--- config.mk ---
export PLATFORM = ihp-sg13g2
export DESIGN_NAME = bus_ack_mailbox_flat
export DESIGN_NICKNAME = d
export VERILOG_FILES = /design/src/rtl/bus_ack_pkg.sv /design/src/rtl/bus_ack_mailbox_if.sv /design/src/rtl/bus_ack_ram.sv /design/src/rtl/bus_ack_mailbox.sv /design/src/flat_wrapper.sv
export SDC_FILE = /design/constraint.sdc
export NUM_CORES = 1
export LEC_CHECK = 0
export ABC_CLOCK_PERIOD_IN_PS = 2900
export BUFFER_PORTS_ARGS = -buffer_cell sg13g2_buf_1
export CAP_MARGIN = 40
export CORE_ASPECT_RATIO = 0.6
export CORE_MARGIN = 24
export CORE_UTILIZATION = 30
export DETAILED_ROUTE_END_ITERATION = 10
export GPL_TIMING_DRIVEN = 0
export PLACE_DENSITY = 0.52
export REMOVE_ABC_BUFFERS = 1
export SYNTH_ARGS = -nofsm -noshare
export SYNTH_HDL_FRONTEND = slang
export SYNTH_SLANG_ARGS = --single-unit
--- constraint.sdc ---
create_clock -name clk -period 2.9 [get_ports clk]
set_input_delay 0.29 -clock clk [delete_from_list [all_inputs] [get_ports clk]]
set_output_delay 0.29 -clock clk [all_outputs]
set_load 0.01 [all_outputs]
--- src/rtl/bus_ack_pkg.sv ---
// Shared definitions for the bus/ack mailbox: FSM state encoding and
// default parameter values used by the mailbox, its RAM and its interface.
package bus_ack_pkg;

  localparam int DEF_WIDTH = 8;
  localparam int DEF_DEPTH = 4;

  // Occupancy state of the mailbox.
  typedef enum logic [1:0] {
    EMPTY  = 2'd0,
    ACTIVE = 2'd1,
    FULL   = 2'd2
  } state_t;

endpackage

--- src/rtl/bus_ack_mailbox_if.sv ---
// Producer/consumer handshake bundle of the mailbox. The master side is the
// environment (producer + consumer); the slave side is the mailbox itself.
interface bus_ack_mailbox_if
  import bus_ack_pkg::*;
#(
  parameter int WIDTH = DEF_WIDTH,
  parameter int DEPTH = DEF_DEPTH
);

  logic                   FlagIn;
  logic [WIDTH-1:0]       BusIn;
  logic                   Busy;
  logic                   FlagOut;
  logic                   Valid;
  logic [WIDTH-1:0]       BusOut;
  logic                   AckIn;
  logic [$clog2(DEPTH):0] Level;
  logic                   Overflow;
  logic                   Underflow;
  logic                   ClearErr;

  modport master (
    output FlagIn, BusIn, AckIn, ClearErr,
    input  Busy, FlagOut, Valid, BusOut, Level, Overflow, Underflow
  );

  modport slave (
    input  FlagIn, BusIn, AckIn, ClearErr,
    output Busy, FlagOut, Valid, BusOut, Level, Overflow, Underflow
  );

endinterface

--- src/rtl/bus_ack_ram.sv ---
// Mailbox storage: WIDTH x DEPTH array, one synchronous write port and one
// asynchronous read port. Contents are deliberately not reset.
module bus_ack_ram
  import bus_ack_pkg::*;
#(
  parameter int WIDTH = DEF_WIDTH,
  parameter int DEPTH = DEF_DEPTH,
  parameter int AW    = $clog2(DEPTH)
) (
  input  logic             clk,
  input  logic             we,
  input  logic [AW-1:0]    wr_addr,
  input  logic [WIDTH-1:0] wr_data,
  input  logic [AW-1:0]    rd_addr,
  output logic [WIDTH-1:0] rd_data
);

  logic [WIDTH-1:0] mem [DEPTH];

  // Store the producer word at the write address.
  always_ff @(posedge clk) begin
    if (we) begin
      mem[wr_addr] <= wr_data;
    end
  end

  assign rd_data = mem[rd_addr];

endmodule

--- src/rtl/bus_ack_mailbox.sv ---
// Mailbox with flag/ack handshake: pointers, occupancy level, EMPTY/ACTIVE/FULL
// FSM, registered head word with a "new head" pulse, and sticky error flags.
module bus_ack_mailbox
  import bus_ack_pkg::*;
#(
  parameter int WIDTH = DEF_WIDTH,
  parameter int DEPTH = DEF_DEPTH
) (
  input logic              clk,
  input logic              rst,
  bus_ack_mailbox_if.slave bus
);

  localparam int AW = $clog2(DEPTH);
  localparam int LW = AW + 1;
  localparam logic [AW-1:0] PTR_ONE  = AW'(1);
  localparam logic [LW-1:0] LVL_ZERO = '0;
  localparam logic [LW-1:0] LVL_ONE  = LW'(1);
  localparam logic [LW-1:0] LVL_LAST = LW'(DEPTH - 1);

  state_t           state_reg, state_next;
  logic [AW-1:0]    wr_ptr_reg, rd_ptr_reg, rd_ptr_inc;
  logic [LW-1:0]    level_reg, level_next;
  logic [WIDTH-1:0] bus_out_reg, bus_out_next, ram_rd_data;
  logic             flag_out_reg, flag_out_next;
  logic             ovf_reg, ovf_next, udf_reg, udf_next;
  logic             busy, valid, wr_acc, pop_acc, head_change;

  // Busy/Valid are pure decodes of the state register, so they are glitch-free
  // registered outputs. A write in FULL is refused even if a pop coincides.
  assign busy       = (state_reg == FULL);
  assign valid      = (state_reg != EMPTY);
  assign wr_acc     = bus.FlagIn & ~busy;
  assign pop_acc    = bus.AckIn & valid;
  assign rd_ptr_inc = rd_ptr_reg + PTR_ONE;

  // The read port looks one entry ahead so the next head can be loaded into
  // the BusOut register on the same edge as the pop.
  bus_ack_ram #(
    .WIDTH (WIDTH),
    .DEPTH (DEPTH)
  ) u_ram (
    .clk     (clk),
    .we      (wr_acc & ~rst),
    .wr_addr (wr_ptr_reg),
    .wr_data (bus.BusIn),
    .rd_addr (rd_ptr_inc),
    .rd_data (ram_rd_data)
  );

  // Next-state logic of the occupancy FSM.
  always_comb begin
    state_next = state_reg;
    case (state_reg)
      EMPTY:  if (wr_acc) state_next = ACTIVE;
      ACTIVE: begin
        if (wr_acc && !pop_acc && level_reg == LVL_LAST) begin
          state_next = FULL;
        end else if (pop_acc && !wr_acc && level_reg == LVL_ONE) begin
          state_next = EMPTY;
        end
      end
      FULL:   if (pop_acc) state_next = ACTIVE;
      default: state_next = EMPTY;
    endcase
  end

  // Level, head word, new-head pulse and sticky error flags.
  always_comb begin
    level_next = level_reg;
    case ({wr_acc, pop_acc})
      2'b10:   level_next = level_reg + LVL_ONE;
      2'b01:   level_next = level_reg - LVL_ONE;
      default: level_next = level_reg;
    endcase

    // A new head appears when writing into an empty mailbox, when popping with
    // a second word behind the head, or when a pop of the last word coincides
    // with a write (the written word then becomes head directly).
    head_change = (wr_acc & (level_reg == LVL_ZERO))
                | (pop_acc & ((level_reg > LVL_ONE) | wr_acc));

    bus_out_next = bus_out_reg;
    if (pop_acc && level_reg > LVL_ONE) begin
      bus_out_next = ram_rd_data;
    end else if (head_change) begin
      bus_out_next = bus.BusIn;
    end
    flag_out_next = head_change;

    // Setting a fault wins over a same-cycle clear.
    ovf_next = ovf_reg;
    if (bus.FlagIn && busy) begin
      ovf_next = 1'b1;
    end else if (bus.ClearErr) begin
      ovf_next = 1'b0;
    end

    udf_next = udf_reg;
    if (bus.AckIn && !valid) begin
      udf_next = 1'b1;
    end else if (bus.ClearErr) begin
      udf_next = 1'b0;
    end
  end

  // Register all control and output state; reset discards stored words.
  always_ff @(posedge clk) begin
    if (rst) begin
      state_reg    <= EMPTY;
      wr_ptr_reg   <= '0;
      rd_ptr_reg   <= '0;
      level_reg    <= '0;
      bus_out_reg  <= '0;
      flag_out_reg <= 1'b0;
      ovf_reg      <= 1'b0;
      udf_reg      <= 1'b0;
    end else begin
      state_reg    <= state_next;
      if (wr_acc)  wr_ptr_reg <= wr_ptr_reg + PTR_ONE;
      if (pop_acc) rd_ptr_reg <= rd_ptr_inc;
      level_reg    <= level_next;
      bus_out_reg  <= bus_out_next;
      flag_out_reg <= flag_out_next;
      ovf_reg      <= ovf_next;
      udf_reg      <= udf_next;
    end
  end

  assign bus.Busy      = busy;
  assign bus.Valid     = valid;
  assign bus.Level     = level_reg;
  assign bus.BusOut    = bus_out_reg;
  assign bus.FlagOut   = flag_out_reg;
  assign bus.Overflow  = ovf_reg;
  assign bus.Underflow = udf_reg;

endmodule

--- src/flat_wrapper.sv ---
// flat-port wrapper written by rule: the top's interface ports become plain ports
module bus_ack_mailbox_flat import bus_ack_pkg::*;
#(
  parameter int WIDTH = DEF_WIDTH,
  parameter int DEPTH = DEF_DEPTH
)
  (clk, rst, bus_FlagIn, bus_BusIn, bus_AckIn, bus_ClearErr, bus_Busy, bus_FlagOut, bus_Valid, bus_BusOut, bus_Level, bus_Overflow, bus_Underflow);
  bus_ack_mailbox_if #(.WIDTH(WIDTH), .DEPTH(DEPTH)) bus_i ();
  input logic clk;
  input logic rst;
  input wire logic [$bits(bus_i.FlagIn)-1:0] bus_FlagIn;
  input wire logic [$bits(bus_i.BusIn)-1:0] bus_BusIn;
  input wire logic [$bits(bus_i.AckIn)-1:0] bus_AckIn;
  input wire logic [$bits(bus_i.ClearErr)-1:0] bus_ClearErr;
  output wire logic [$bits(bus_i.Busy)-1:0] bus_Busy;
  output wire logic [$bits(bus_i.FlagOut)-1:0] bus_FlagOut;
  output wire logic [$bits(bus_i.Valid)-1:0] bus_Valid;
  output wire logic [$bits(bus_i.BusOut)-1:0] bus_BusOut;
  output wire logic [$bits(bus_i.Level)-1:0] bus_Level;
  output wire logic [$bits(bus_i.Overflow)-1:0] bus_Overflow;
  output wire logic [$bits(bus_i.Underflow)-1:0] bus_Underflow;
  assign bus_i.FlagIn = bus_FlagIn;
  assign bus_i.BusIn = bus_BusIn;
  assign bus_i.AckIn = bus_AckIn;
  assign bus_i.ClearErr = bus_ClearErr;
  assign bus_Busy = bus_i.Busy;
  assign bus_FlagOut = bus_i.FlagOut;
  assign bus_Valid = bus_i.Valid;
  assign bus_BusOut = bus_i.BusOut;
  assign bus_Level = bus_i.Level;
  assign bus_Overflow = bus_i.Overflow;
  assign bus_Underflow = bus_i.Underflow;
  bus_ack_mailbox #(.WIDTH(WIDTH), .DEPTH(DEPTH)) u_core (.clk(clk), .rst(rst), .bus(bus_i));
endmodule
; ---- After elaboration in Yosys (flattened, before gate mapping)
; Memories as Yosys holds them, arrays and structs flattened.
; Cells that the tools add are included.
[op_classes]
n_lt_le_gt_ge = 1
n_mux = 13
bitwise = 9
n_addsub = 4
n_reduce_logical = 18
eq_ne = 9
[ops]
columns = operator, count
row1 = $mux W8, 2
row2 = $reduce_bool A2 Y1, 5
row3 = $mux W2, 4
row4 = $logic_and A1 B1 Y1, 7
row5 = $pmux W2 S3, 1
row6 = $pmux W3 S2, 1
row7 = $and A1 B1 Y1, 5
row8 = $mux W1, 5
row9 = $add A2 B1 Y2 const B, 2
row10 = $eq A2 B1 Y1 const B, 2
row11 = $eq A2 B2 Y1 const B, 2
row12 = $add A3 B1 Y3 const B, 1
row13 = $eq A3 B1 Y1 const B, 1
row14 = $eq A3 B2 Y1 const B, 1
row15 = $gt A3 B1 Y1 const B, 1
row16 = $logic_not A1 Y1, 3
row17 = $logic_not A3 Y1, 1
row18 = $ne A3 B1 Y1 const B, 1
row19 = $reduce_and A3 Y1, 1
row20 = $sub A3 B1 Y3 const B, 1
row21 = $logic_not A2 Y1, 1
row22 = $ne A2 B1 Y1 const B, 1
row23 = $ne A2 B2 Y1 const B, 1
row24 = $not A1 Y1, 2
row25 = $or A1 B1 Y1, 2
[totals]
ff_bits = 20
ram_bits = 32
memories = 1
elab_cells = 63
[mem_list]
columns = memory, words, width, read_ports, rd_clocked_by_memory_dff, write_ports, line
row1 = u_core.u_ram.mem, 4, 8, 1, 0, 1, bus_ack_ram.sv:18  ; logic [WIDTH-1:0] mem [DEPTH];

; ---- Depth between registers and ports, before layout
; Gate-level depths: netlist of run 1.
[logic_depth]
depth_word = 9
ltp_mapped = 7
depth_no_buf = 5

; ---- Modules after synthesis
; A second synthesis of run 1 with hierarchy kept.
[hier_totals]
hier_cells = 205
area_unflattened_um2 = 4503.2
[modules_own_cells]
columns = mod, cells_each, area_per_inst_um2, seq_area_each_um2, n_inst
row1 = bus_ack_ram, 83, 2561.9, 1567.6, 1
row2 = bus_ack_mailbox, 122, 1941.3, 979.8, 1

; ---- Least setup slack after synthesis of run 1
; No wires, ideal clock.
[synth_path]
path_type = input to register
startpoint = input port bus_FlagIn
endpoint = memory u_core.u_ram.mem[0][0] (netlist bit)
stages = 4
arrival_ns = 0.989
n_path_buf = 1
slack_ns = 1.789
cell_sequence = buf_8 > nand2_2 > nor4_2 > mux2_1
[synth_via]
elab_chain_cells = 4
[synth_lines]
columns = element, line
row1 = "start, declared", flat_wrapper.sv:11  ; input wire logic [$bits(bus_i.FlagIn)-1:0] bus_FlagIn;
row2 = $and A1 B1 Y1, bus_ack_mailbox.sv:33  ; assign wr_acc = bus.FlagIn & ~busy;
row3 = $and A1 B1 Y1, bus_ack_mailbox.sv:44  ; .we (wr_acc & ~rst),
row4 = $mux W1, bus_ack_ram.sv:22  ; if (we) begin
row5 = $mux W1 (implied by the code), bus_ack_ram.sv:23  ; mem[wr_addr] <= wr_data;
row6 = "end, declared", bus_ack_ram.sv:18
; No other way between the ends.

; ---- Worst setup path in the final report of run 1
[layout_path]
startpoint = input port bus_AckIn
endpoint = register u_core.bus_out_reg[6] (netlist: u_core.bus.BusOut[6])
[layout_via]
elab_chain_cells = 4
elab_cells_between_ends = 6
cone_classes = 1 x mux / 3 x bitwise / 2 x reduce/logical
[layout_lines]
columns = element, line
row1 = "start, declared", flat_wrapper.sv:13  ; input wire logic [$bits(bus_i.AckIn)-1:0] bus_AckIn;
row2 = $and A1 B1 Y1 (*), bus_ack_mailbox.sv:34  ; assign pop_acc = bus.AckIn & valid;
row3 = $and A1 B1 Y1, bus_ack_mailbox.sv:81  ; | (pop_acc & ((level_reg > LVL_ONE) | wr_acc));
row4 = $or A1 B1 Y1, bus_ack_mailbox.sv:81
row5 = $reduce_bool A2 Y1 (no source line), -
row6 = "end signal, assigned", bus_ack_mailbox.sv:123  ; bus_out_reg <= bus_out_next;
row7 = "end, declared", bus_ack_mailbox.sv:24  ; logic [WIDTH-1:0] bus_out_reg, bus_out_next, ram_rd_data;
; Every way passes the cells marked *; elsewhere a longest branch is shown, timed or not.
; A chain may end at the register's enable or synchronous reset.

==> flow_summary.toml, run 1 <==
[outcome]
outcome = "completed"

[sta]
period_share_pct = 56.09
maxSlewViolCount = 0
skew_ns = 0.004217
worstMarginPinSlew_ns = 0.6210
fin_crit_ns = 1.627
rsz0062_at_grt = "no"
fin_setup_tns_ns = 0
maxSlewHeadroom_pct = 75.23
fmax_mhz = 614.8
finalSetupViolations = 0
drv_fanout = 0
hold_violations = 0

[layout]
largest-register = "u_core.u_ram.mem"
design_area_sq_um = 5452
layout.nets = 321
area_delta_synth_final_pct = 16.93
final_util_pct = 37.38
largest_reg_flops = 32
drive_gt1_share_pct = 4.839
antennaDiodeCount = 0

[clock_tree]
cts_buffers = 9
hold_buffers = 0
cts_sinks = 52
clock_latency_ns = 0.18
htreeDepth = 3
ctsResizeCount = 0
cts_buffer_depth = 2
cts_tree = "built"
clk_pin_slew_ns = 0.03
postCtsSetupBuffers = 0
cts_root_buf = "buf_8"

[routing]
drc_errors = 0
first_pass_iters = 4
viasPerCell = 5.835
antenna_left = 0
wirelength_um = 9075
first_iter_violations = 54
drt-wirelength-per-cell_um = 29.27
via_count = 1809

[synthesis]
synth_seq_area_share_pct = 54.63
synth.largest_area_cell = "dfrbpq_1"
ys_ff_latch = 52
synth_cells = 213
synth_cell_type_count = 29
yosys_warnings = 1
syn_area_per_cell_sq_um = 21.89
synthTopCellsByArea = "dfrbpq_1 55%, mux2_1 14%, mux4_1 6.5%"
synthFlopType = "dfrbpq_1"
synth_top_area_share_pct = 54.63
synth_area_sq_um = 4663

[setup_path]
criticalPathCategory = "input pin to register"
crit_chain = "buf_1, buf_1, buf_1, o21ai_1, buf_1, o21ai_1, buf_1, and4_1, nor3_1"
cp_top_family = "buffers and inverters"
worst_path_largest_cell_delay_ns = 0.24
crit_path_start_kind = "input pin"
timing.critical_path.mode_cell = "buf_1"
cp_slowest_cell = "buf_1"
cp.required_ns = 2.96
cp-end-kind = "register"
crit_buf_inv = 5
crit_fanout = 8
cp.arrival_ns = 1.68

[pwr]
power.density_nw_per_um2 = 341.6
switching_share_pct = 18.15
pwr-share-comb_pct = 12.9
p_leak_uw = 0.5944
vdd_ir_drop_max_v = 0.001371
internal_power_uw = 1524
p_seq_share_pct = 64.9
switching_power_uw = 337.9
clkPwrFrac_pct = 22.1

[floorplan]
die_area_sq_um = 30210
coreArea_sq_um = 14590
ios = 29
die_h_um = 144.6
start_util_pct = 31.97
nWellTaps = 0
rows = 24
die_x_um = 209.0

[placement]
io_buffers = 28
dp_hpwl_um = 6926
dpl-instance-area_sq_um = 5218
gp_congestion = 0.4654

[flow_run]
maxCapViolCount = 0

[grt]
antenna_found_initial = 0
grt_max_degree = 9
grt_overflow = 0
grtUsageTotal_pct = 4.187
grt_pass1_wl_um = 14030
grt_pass1_vias = 1979

[min_path]
min_path_type = "register to register"
metal layers:
metal   part of all wire [%]  track usage (%)  vias up  wire length, um
Metal4                   1.4          0.08569        0              129
Metal2                    46            8.412      807             4169
Metal1                     -                -      977                -
Metal5                     0                0        -                0
Metal3                    53            8.229       25             4776
metrics by stage:
stage                     hold WS [ns]  instances  total power [uW]  worst slack, ns
final                           0.2835        310              1862            1.273
after floorplan                 0.2893        249              1372            1.473
after CTS                       0.2854        310              1877            1.247
after global placement          0.2756        277              1448           0.6606
after global routing            0.3071        310              1939            1.129
after detailed placement        0.2772        297              1460            1.067
power groups by stage:
stage	Combinational [uW]	Clock (uW)	Sequential, uW
2_1_floorplan	163	0	1210
3_3_place_gp	224	0	1220
3_5_place_dp	240	0	1220
4_1_cts	243	423	1210
5_1_grt	269	448	1220
6_report	241	412	1210
cell type report:
cell class,instances,area [sq um]
multi-input combinational,136,1896
clock buffer,9,212.3
tie,52,377.4
timing repair buffer,48,348.4
sequential,52,2547
inverter,9,48.99
fill,915,9136
clock inverter,4,21.77
Yosys cell counts, types with 3 or more instances:
cell / instances
xnor2_1: 3
a21oi_1: 14
a22oi_1: 4
and4_1: 8
inv_1: 9
nand4_1: 9
nor2_1: 13
nor3_1: 12
nor2b_1: 3
mux2_1: 35
dfrbpq_1: 52
mux4_1: 8
buf_2: 8
o21ai_1: 13
buf_1: 4
placed cells by master, fill, tap and decap left out:
| cell | count |
|---|---|
| and4_1 | 8 |
| nor4_2 | 2 |
| nand2b_2 | 1 |
| nand2b_1 | 1 |
| nor2b_1 | 3 |
| buf_8 | 9 |
| mux2_1 | 35 |
| o21ai_1 | 13 |
| nand2_1 | 1 |
| tiehi | 52 |
| a21o_1 | 1 |
| nor2_1 | 13 |
| nand3_1 | 2 |
| nor3_1 | 12 |
| nand2_2 | 1 |
| or2_1 | 1 |
| and2_1 | 1 |
| inv_1 | 13 |
| dfrbpq_1 | 52 |
| xnor2_1 | 3 |
| or4_2 | 2 |
| nand4_1 | 9 |
| buf_1 | 48 |
| a21oi_1 | 14 |
| mux4_1 | 8 |
| a22oi_1 | 4 |
| and3_1 | 1 |
cells by family after synthesis:
| family | Yosys count | share of synthesized area [%] |
|---|---|---|
| other | 1 | 0.1556 |
| flip-flops | 52 | 54.63 |
| buffers and inverters | 24 | 4.553 |
| XOR/XNOR | 3 | 0.9339 |
| multiplexers | 43 | 20.16 |
| AND/OR/NAND/NOR | 58 | 13.11 |
| AO/OA/AOI/OAI | 32 | 6.456 |
worst register-to-register path, delay by kind of cell (launching register included):
family / cells / stage delay [ns]
AND/OR/NAND/NOR: 3 / 0.41
flip-flops: 1 / 0.18
buffers and inverters: 3 / 0.59
AO/OA/AOI/OAI: 1 / 0.23
path summary, 6_finish.rpt:
| check | startpoint | end | slack, ns | cells past startpoint |
|---|---|---|---|---|
| worst min-delay path | u_core.bus.BusOut[2] | u_core.bus.BusOut[2] | 0.28 | 2 |
| worst max-delay path | bus_AckIn | u_core.bus.BusOut[6] | 1.27 | 9 |
| worst max register to register | u_core.bus.Level[1] | u_core.bus.BusOut[3] | 1.36 | 7 |
| worst min register to register | u_core.bus.BusOut[2] | u_core.bus.BusOut[2] | 0.28 | 2 |
Power figures use the tool's default switching activity.
==> inputs of run 2 (changes only) <==
- ABC_CLOCK_PERIOD_IN_PS: 2900 -> 1500
- clock period: 2.9 -> 1.5 ns (I/O delays scaled with it)
==> flow_summary.toml, run 2 (same netlist as run 1, synthesis figures left out) <==
[outcome]
outcome = "completed"

[sta]
finalSetupViolations = 0
fin_crit_ns = 1.369
rsz0062_at_grt = "no"
drv_fanout = 0
maxSlewViolCount = 0
maxSlewHeadroom_pct = 86.37
worstMarginPinSlew_ns = 0.3418
period_share_pct = 91.24
fmax_mhz = 730.7
skew_ns = 0.003846
hold_violations = 0

[routing]
first_iter_violations = 56
antenna_left = 0
viasPerCell = 5.840
drc_errors = 0
first_pass_iters = 4
via_count = 1828
wirelength_um = 9148
drt-wirelength-per-cell_um = 29.23

[layout]
largest_reg_flops = 32
drive_gt1_share_pct = 7.029
multi_input_area_sq_um = 1896
area_delta_synth_final_pct = 18.40
layout.nets = 324
ff_latch_area_sq_um = 2547
nFillCells = 912
fin_cells = 313
largest-register = "u_core.u_ram.mem"
antennaDiodeCount = 0
final_cell_mix = "52 x dfrbpq_1, 52 x tiehi, 44 x buf_1, 35 x mux2_1, 14 x a21oi_1"

[setup_path]
criticalPathCategory = "register to register"
cp-end-kind = "register"
worst_path_largest_cell_delay_ns = 0.19
cp_slowest_cell = "buf_1"
crit_fanout = 8
cp.arrival_ns = 1.40
cp_top_family = "buffers and inverters"
cp.required_ns = 1.53
r2r_slack_ns = 0.13
timing.critical_path.mode_cell = "buf_1"
crit_path_start_kind = "register"
crit_chain = "buf_1, nor2_1, buf_4, o21ai_1, buf_1, and4_1, nor3_1"
crit_buf_inv = 3

[floorplan]
die_x_um = 209.0
die_area_sq_um = 30210
rows = 24
ios = 29
die_h_um = 144.6
coreArea_sq_um = 14590
nWellTaps = 0
start_util_pct = 31.97

[clock_tree]
clock_latency_ns = 0.18
clk_pin_slew_ns = 0.03
cts_buffer_depth = 2
cts_tree = "built"
cts_root_buf = "buf_8"
cts_sinks = 52
cts_buffers = 9
htreeDepth = 3
hold_buffers = 0

[pwr]
p_total_uw = 3615
p_leak_uw = 0.5918
vdd_ir_drop_max_v = 0.002514
power.density_nw_per_um2 = 654.7

[grt]
use_metal3_pct = 8.229
grt_max_degree = 9
use_metal4_pct = 0.08569
grt_pass1_vias = 1979
grt_pass1_wl_um = 14030
grt_use_metal2_pct = 8.412
grtUsageTotal_pct = 4.187
grt_overflow = 0
antenna_found_initial = 0
busiest_layer = "Metal2"

[placement]
io_buffers = 28
placedCellCount = 297
gp_congestion = 0.4654
dp_hpwl_um = 6926

[flow_run]
maxCapViolCount = 0

[min_path]
min_path_type = "input pin to register"
-- run 2: final timing paths --
kind	startpoint	cells past startpoint	to
hold reg to reg	u_core.bus.BusOut[2]	2	u_core.bus.BusOut[2]
setup / recovery	u_core.bus.Level[1]	7	u_core.bus.BusOut[3]
setup reg to reg	u_core.bus.Level[1]	7	u_core.bus.BusOut[3]
hold / removal	bus_ClearErr	4	u_core.bus.Underflow
-- run 2: what timing repair did --
item,in CTS,in global routing
gates resized for setup,1,5
setup buffers,0,3
hold endpoints to repair,0,0
pin swaps,1,2
endpoints found under the setup margin,6,26
-- run 2: worst register-to-register path, stage delays in order, from the launching register on --
cell	delay (ns)
dfrbpq_1	0.18
buf_1	0.13
nor2_1	0.16
buf_4	0.18
o21ai_1	0.14
buf_1	0.19
and4_1	0.13
nor3_1	0.12
-- run 2: final cells by class --
cell class / count / share of cell area [%]
Inverter: 9 / 0.8873
Timing Repair Buffer: 51 / 7.558
Multi-Input combinational cell: 136 / 34.34
Clock inverter: 4 / 0.3943
Tie cell: 52 / 6.835
Clock buffer: 9 / 3.845
Sequential cell: 52 / 46.14
-- run 2: per-layer routing --
metal / routed length [um] / vias up / part of all wire, %
Metal3: 4800 / 26 / 52
Metal5: 0 / - / 0
Metal4: 152 / 0 / 1.7
Metal2: 4195 / 818 / 46
Metal1: - / 984 / -
-- run 2: metrics by stage --
step | worst slack [ns] | instance area, sq um | hold slack (ns) | utilization (%) | setup TNS (ns)
6_report | 0.1314 | 5521 | 0.2100 | 37.85 | 0
3_3_place_gp | -0.6853 | 5073 | 0.2756 | 34.78 | -7.832
2_1_floorplan | 0.07310 | 4870 | 0.2027 | - | 0
4_1_cts | 0.001811 | 5454 | 0.1960 | 37.39 | 0
3_5_place_dp | -0.1930 | 5218 | 0.2772 | 35.77 | -4.301
5_1_grt | 0.009065 | 5521 | 0.2152 | 37.85 | 0
-- run 2: power breakdown --
part | switching [uW] | internal [uW]
Combinational | 214 | 265
Clock | 346 | 450
Sequential | 98.1 | 2240
==> inputs of run 3 (changes only) <==
- CORE_UTILIZATION: 30 -> 55
- PLACE_DENSITY: 0.52 -> 0.83
==> flow_summary.toml, run 3 (same netlist as run 1, synthesis figures left out) <==
[pwr]
switching_power_uw = 619.0
pwr-share-comb_pct = 14.6
p_seq_share_pct = 69.6
vdd_ir_drop_max_v = 0.006539
p_total_uw = 3351
internal_power_uw = 2731
clkPwrFrac_pct = 15.8
switching_share_pct = 18.48
power.density_nw_per_um2 = 615.1
p_leak_uw = 0.1898

[layout]
largest-register = "u_core.u_ram.mem"
final_cell_mix = "52 x dfrbpq_1, 52 x tiehi, 42 x buf_1, 35 x mux2_1, 14 x a21oi_1"
largest_reg_flops = 32
drive_gt1_share_pct = 8.280
fin_cells = 314
final_util_pct = 67.52
design_area_sq_um = 5447
area_delta_synth_final_pct = 16.81
layout.nets = 325
antennaDiodeCount = 0

[floorplan]
start_util_pct = 57.80
rows = 18
die_h_um = 119.3
nWellTaps = 0
die_area_sq_um = 19910
ios = 29
coreArea_sq_um = 8067
die_x_um = 166.9

[clock_tree]
cts_buffer_depth = 2
clk_pin_slew_ns = 0.05
htreeDepth = 3
cts_sinks = 52
cts_tree = "built"
cts_buffers = 9
cts_root_buf = "buf_4"
clock_latency_ns = 0.23

[routing]
viasPerCell = 5.943
drc_errors = 0
first_pass_iters = 4
via_count = 1866
first_iter_violations = 126
wirelength_um = 8690
drt-wirelength-per-cell_um = 27.68
antenna_left = 0

[setup_path]
ff2ff_path_depth = 8
cp.required_ns = 1.62
timing.rr.end = "u_core.bus.BusOut[5]"
criticalPathCategory = "register to register"
worstReg2RegStart = "u_core.bus.Level[1]"
r2r_slack_ns = 0.08
cp.arrival_ns = 1.54
crit_path_start_kind = "register"
crit_fanout = 8
cp-end-kind = "register"

[sta]
drv_fanout = 0
hold_violations = 0
maxSlewHeadroom_pct = 87.23
period_share_pct = 94.37
fmax_mhz = 706.5
worstMarginPinSlew_ns = 0.3202
finalSetupViolations = 0
maxSlewViolCount = 0
fin_crit_ns = 1.416
skew_ns = 0.004919
setup_slack_ns = 0.08449

[grt]
grt_overflow = 0
antenna_found_initial = 0
grt_pass1_vias = 1998
grt_max_degree = 9
grtUsageTotal_pct = 6.137
grt_pass1_wl_um = 13590

[flow_run]
maxCapViolCount = 0

[min_path]
worstHoldEndpoint = "u_core.bus.BusOut[4]"
min_path_type = "input pin to register"
hp-start = "rst"
whs_path_depth = 2

[placement]
io_buffers = 28
place_ws_ns = -0.2741
gp_congestion = 0.4846
dp_hpwl_um = 6628
dpl-instance-area_sq_um = 5211
placedCellCount = 296

[outcome]
outcome = "completed"
## run 3: stage by stage
step / TNS [ns] / hold slack [ns]
after floorplan: 0 / 0.2027
after global placement: -3.851 / 0.2736
after detailed placement: -4.029 / 0.2782
after CTS: 0 / 0.1242
after global routing: -0.004180 / 0.1325
final: 0 / 0.1280
## run 3: what timing repair did
action                                  in CTS  in global routing
pin swaps                                    1                  4
endpoints found under the setup margin       5                 16
gates resized for setup                      4                  6
setup buffers                                1                  4
hold buffers                                 0                  0
## run 3: worst max-delay path, stage by stage (launching register included)
cell and delay (ns):
dfrbpq_1 0.18, buf_1 0.14, or2_1 0.16, buf_2 0.14, o21ai_1 0.17, buf_4 0.17
buf_2 0.13, and4_1 0.16, nor3_1 0.05
## run 3: metal layers
metal   track usage, %  wire length [um]
Metal2           15.19              4581
Metal3           9.836              3900
Metal5               0                 0
Metal4          0.2301               208
## run 3: power groups by stage
stage | combinational, uW | sequential (uW) | clock, uW
after floorplan | 316 | 2340 | 0
after global placement | 415 | 2360 | 0
after detailed placement | 468 | 2360 | 0
after CTS | 476 | 2340 | 537
after global routing | 538 | 2350 | 591
final | 490 | 2330 | 528
## run 3: worst max path at each step
| stage | from | to | depth (start not counted) |
|---|---|---|---|
| final | u_core.bus.Level[1] | u_core.bus.BusOut[5] | 8 |
| after CTS | u_core.state_reg[0] | u_core.bus.BusOut[5] | 8 |
| after global placement | u_core.state_reg[1] | u_core.bus.BusOut[0] | 4 |
| after detailed placement | bus_AckIn | u_core.bus.BusOut[5] | 10 |
| after floorplan | u_core.state_reg[1] | u_core.bus.BusOut[6] | 4 |
| after global routing | u_core.bus.Level[1] | u_core.bus.BusOut[5] | 8 |
## run 3: cell type report
type                    instances  area, sq um
repair buffers                 52        420.9
clock inverters                 4        21.77
clock buffers                   9        130.6
flip-flops and latches         52         2547
fillers                       384         2620
tie cells                      52        377.4
inverters                       9        48.99
multi-input cells             136         1900
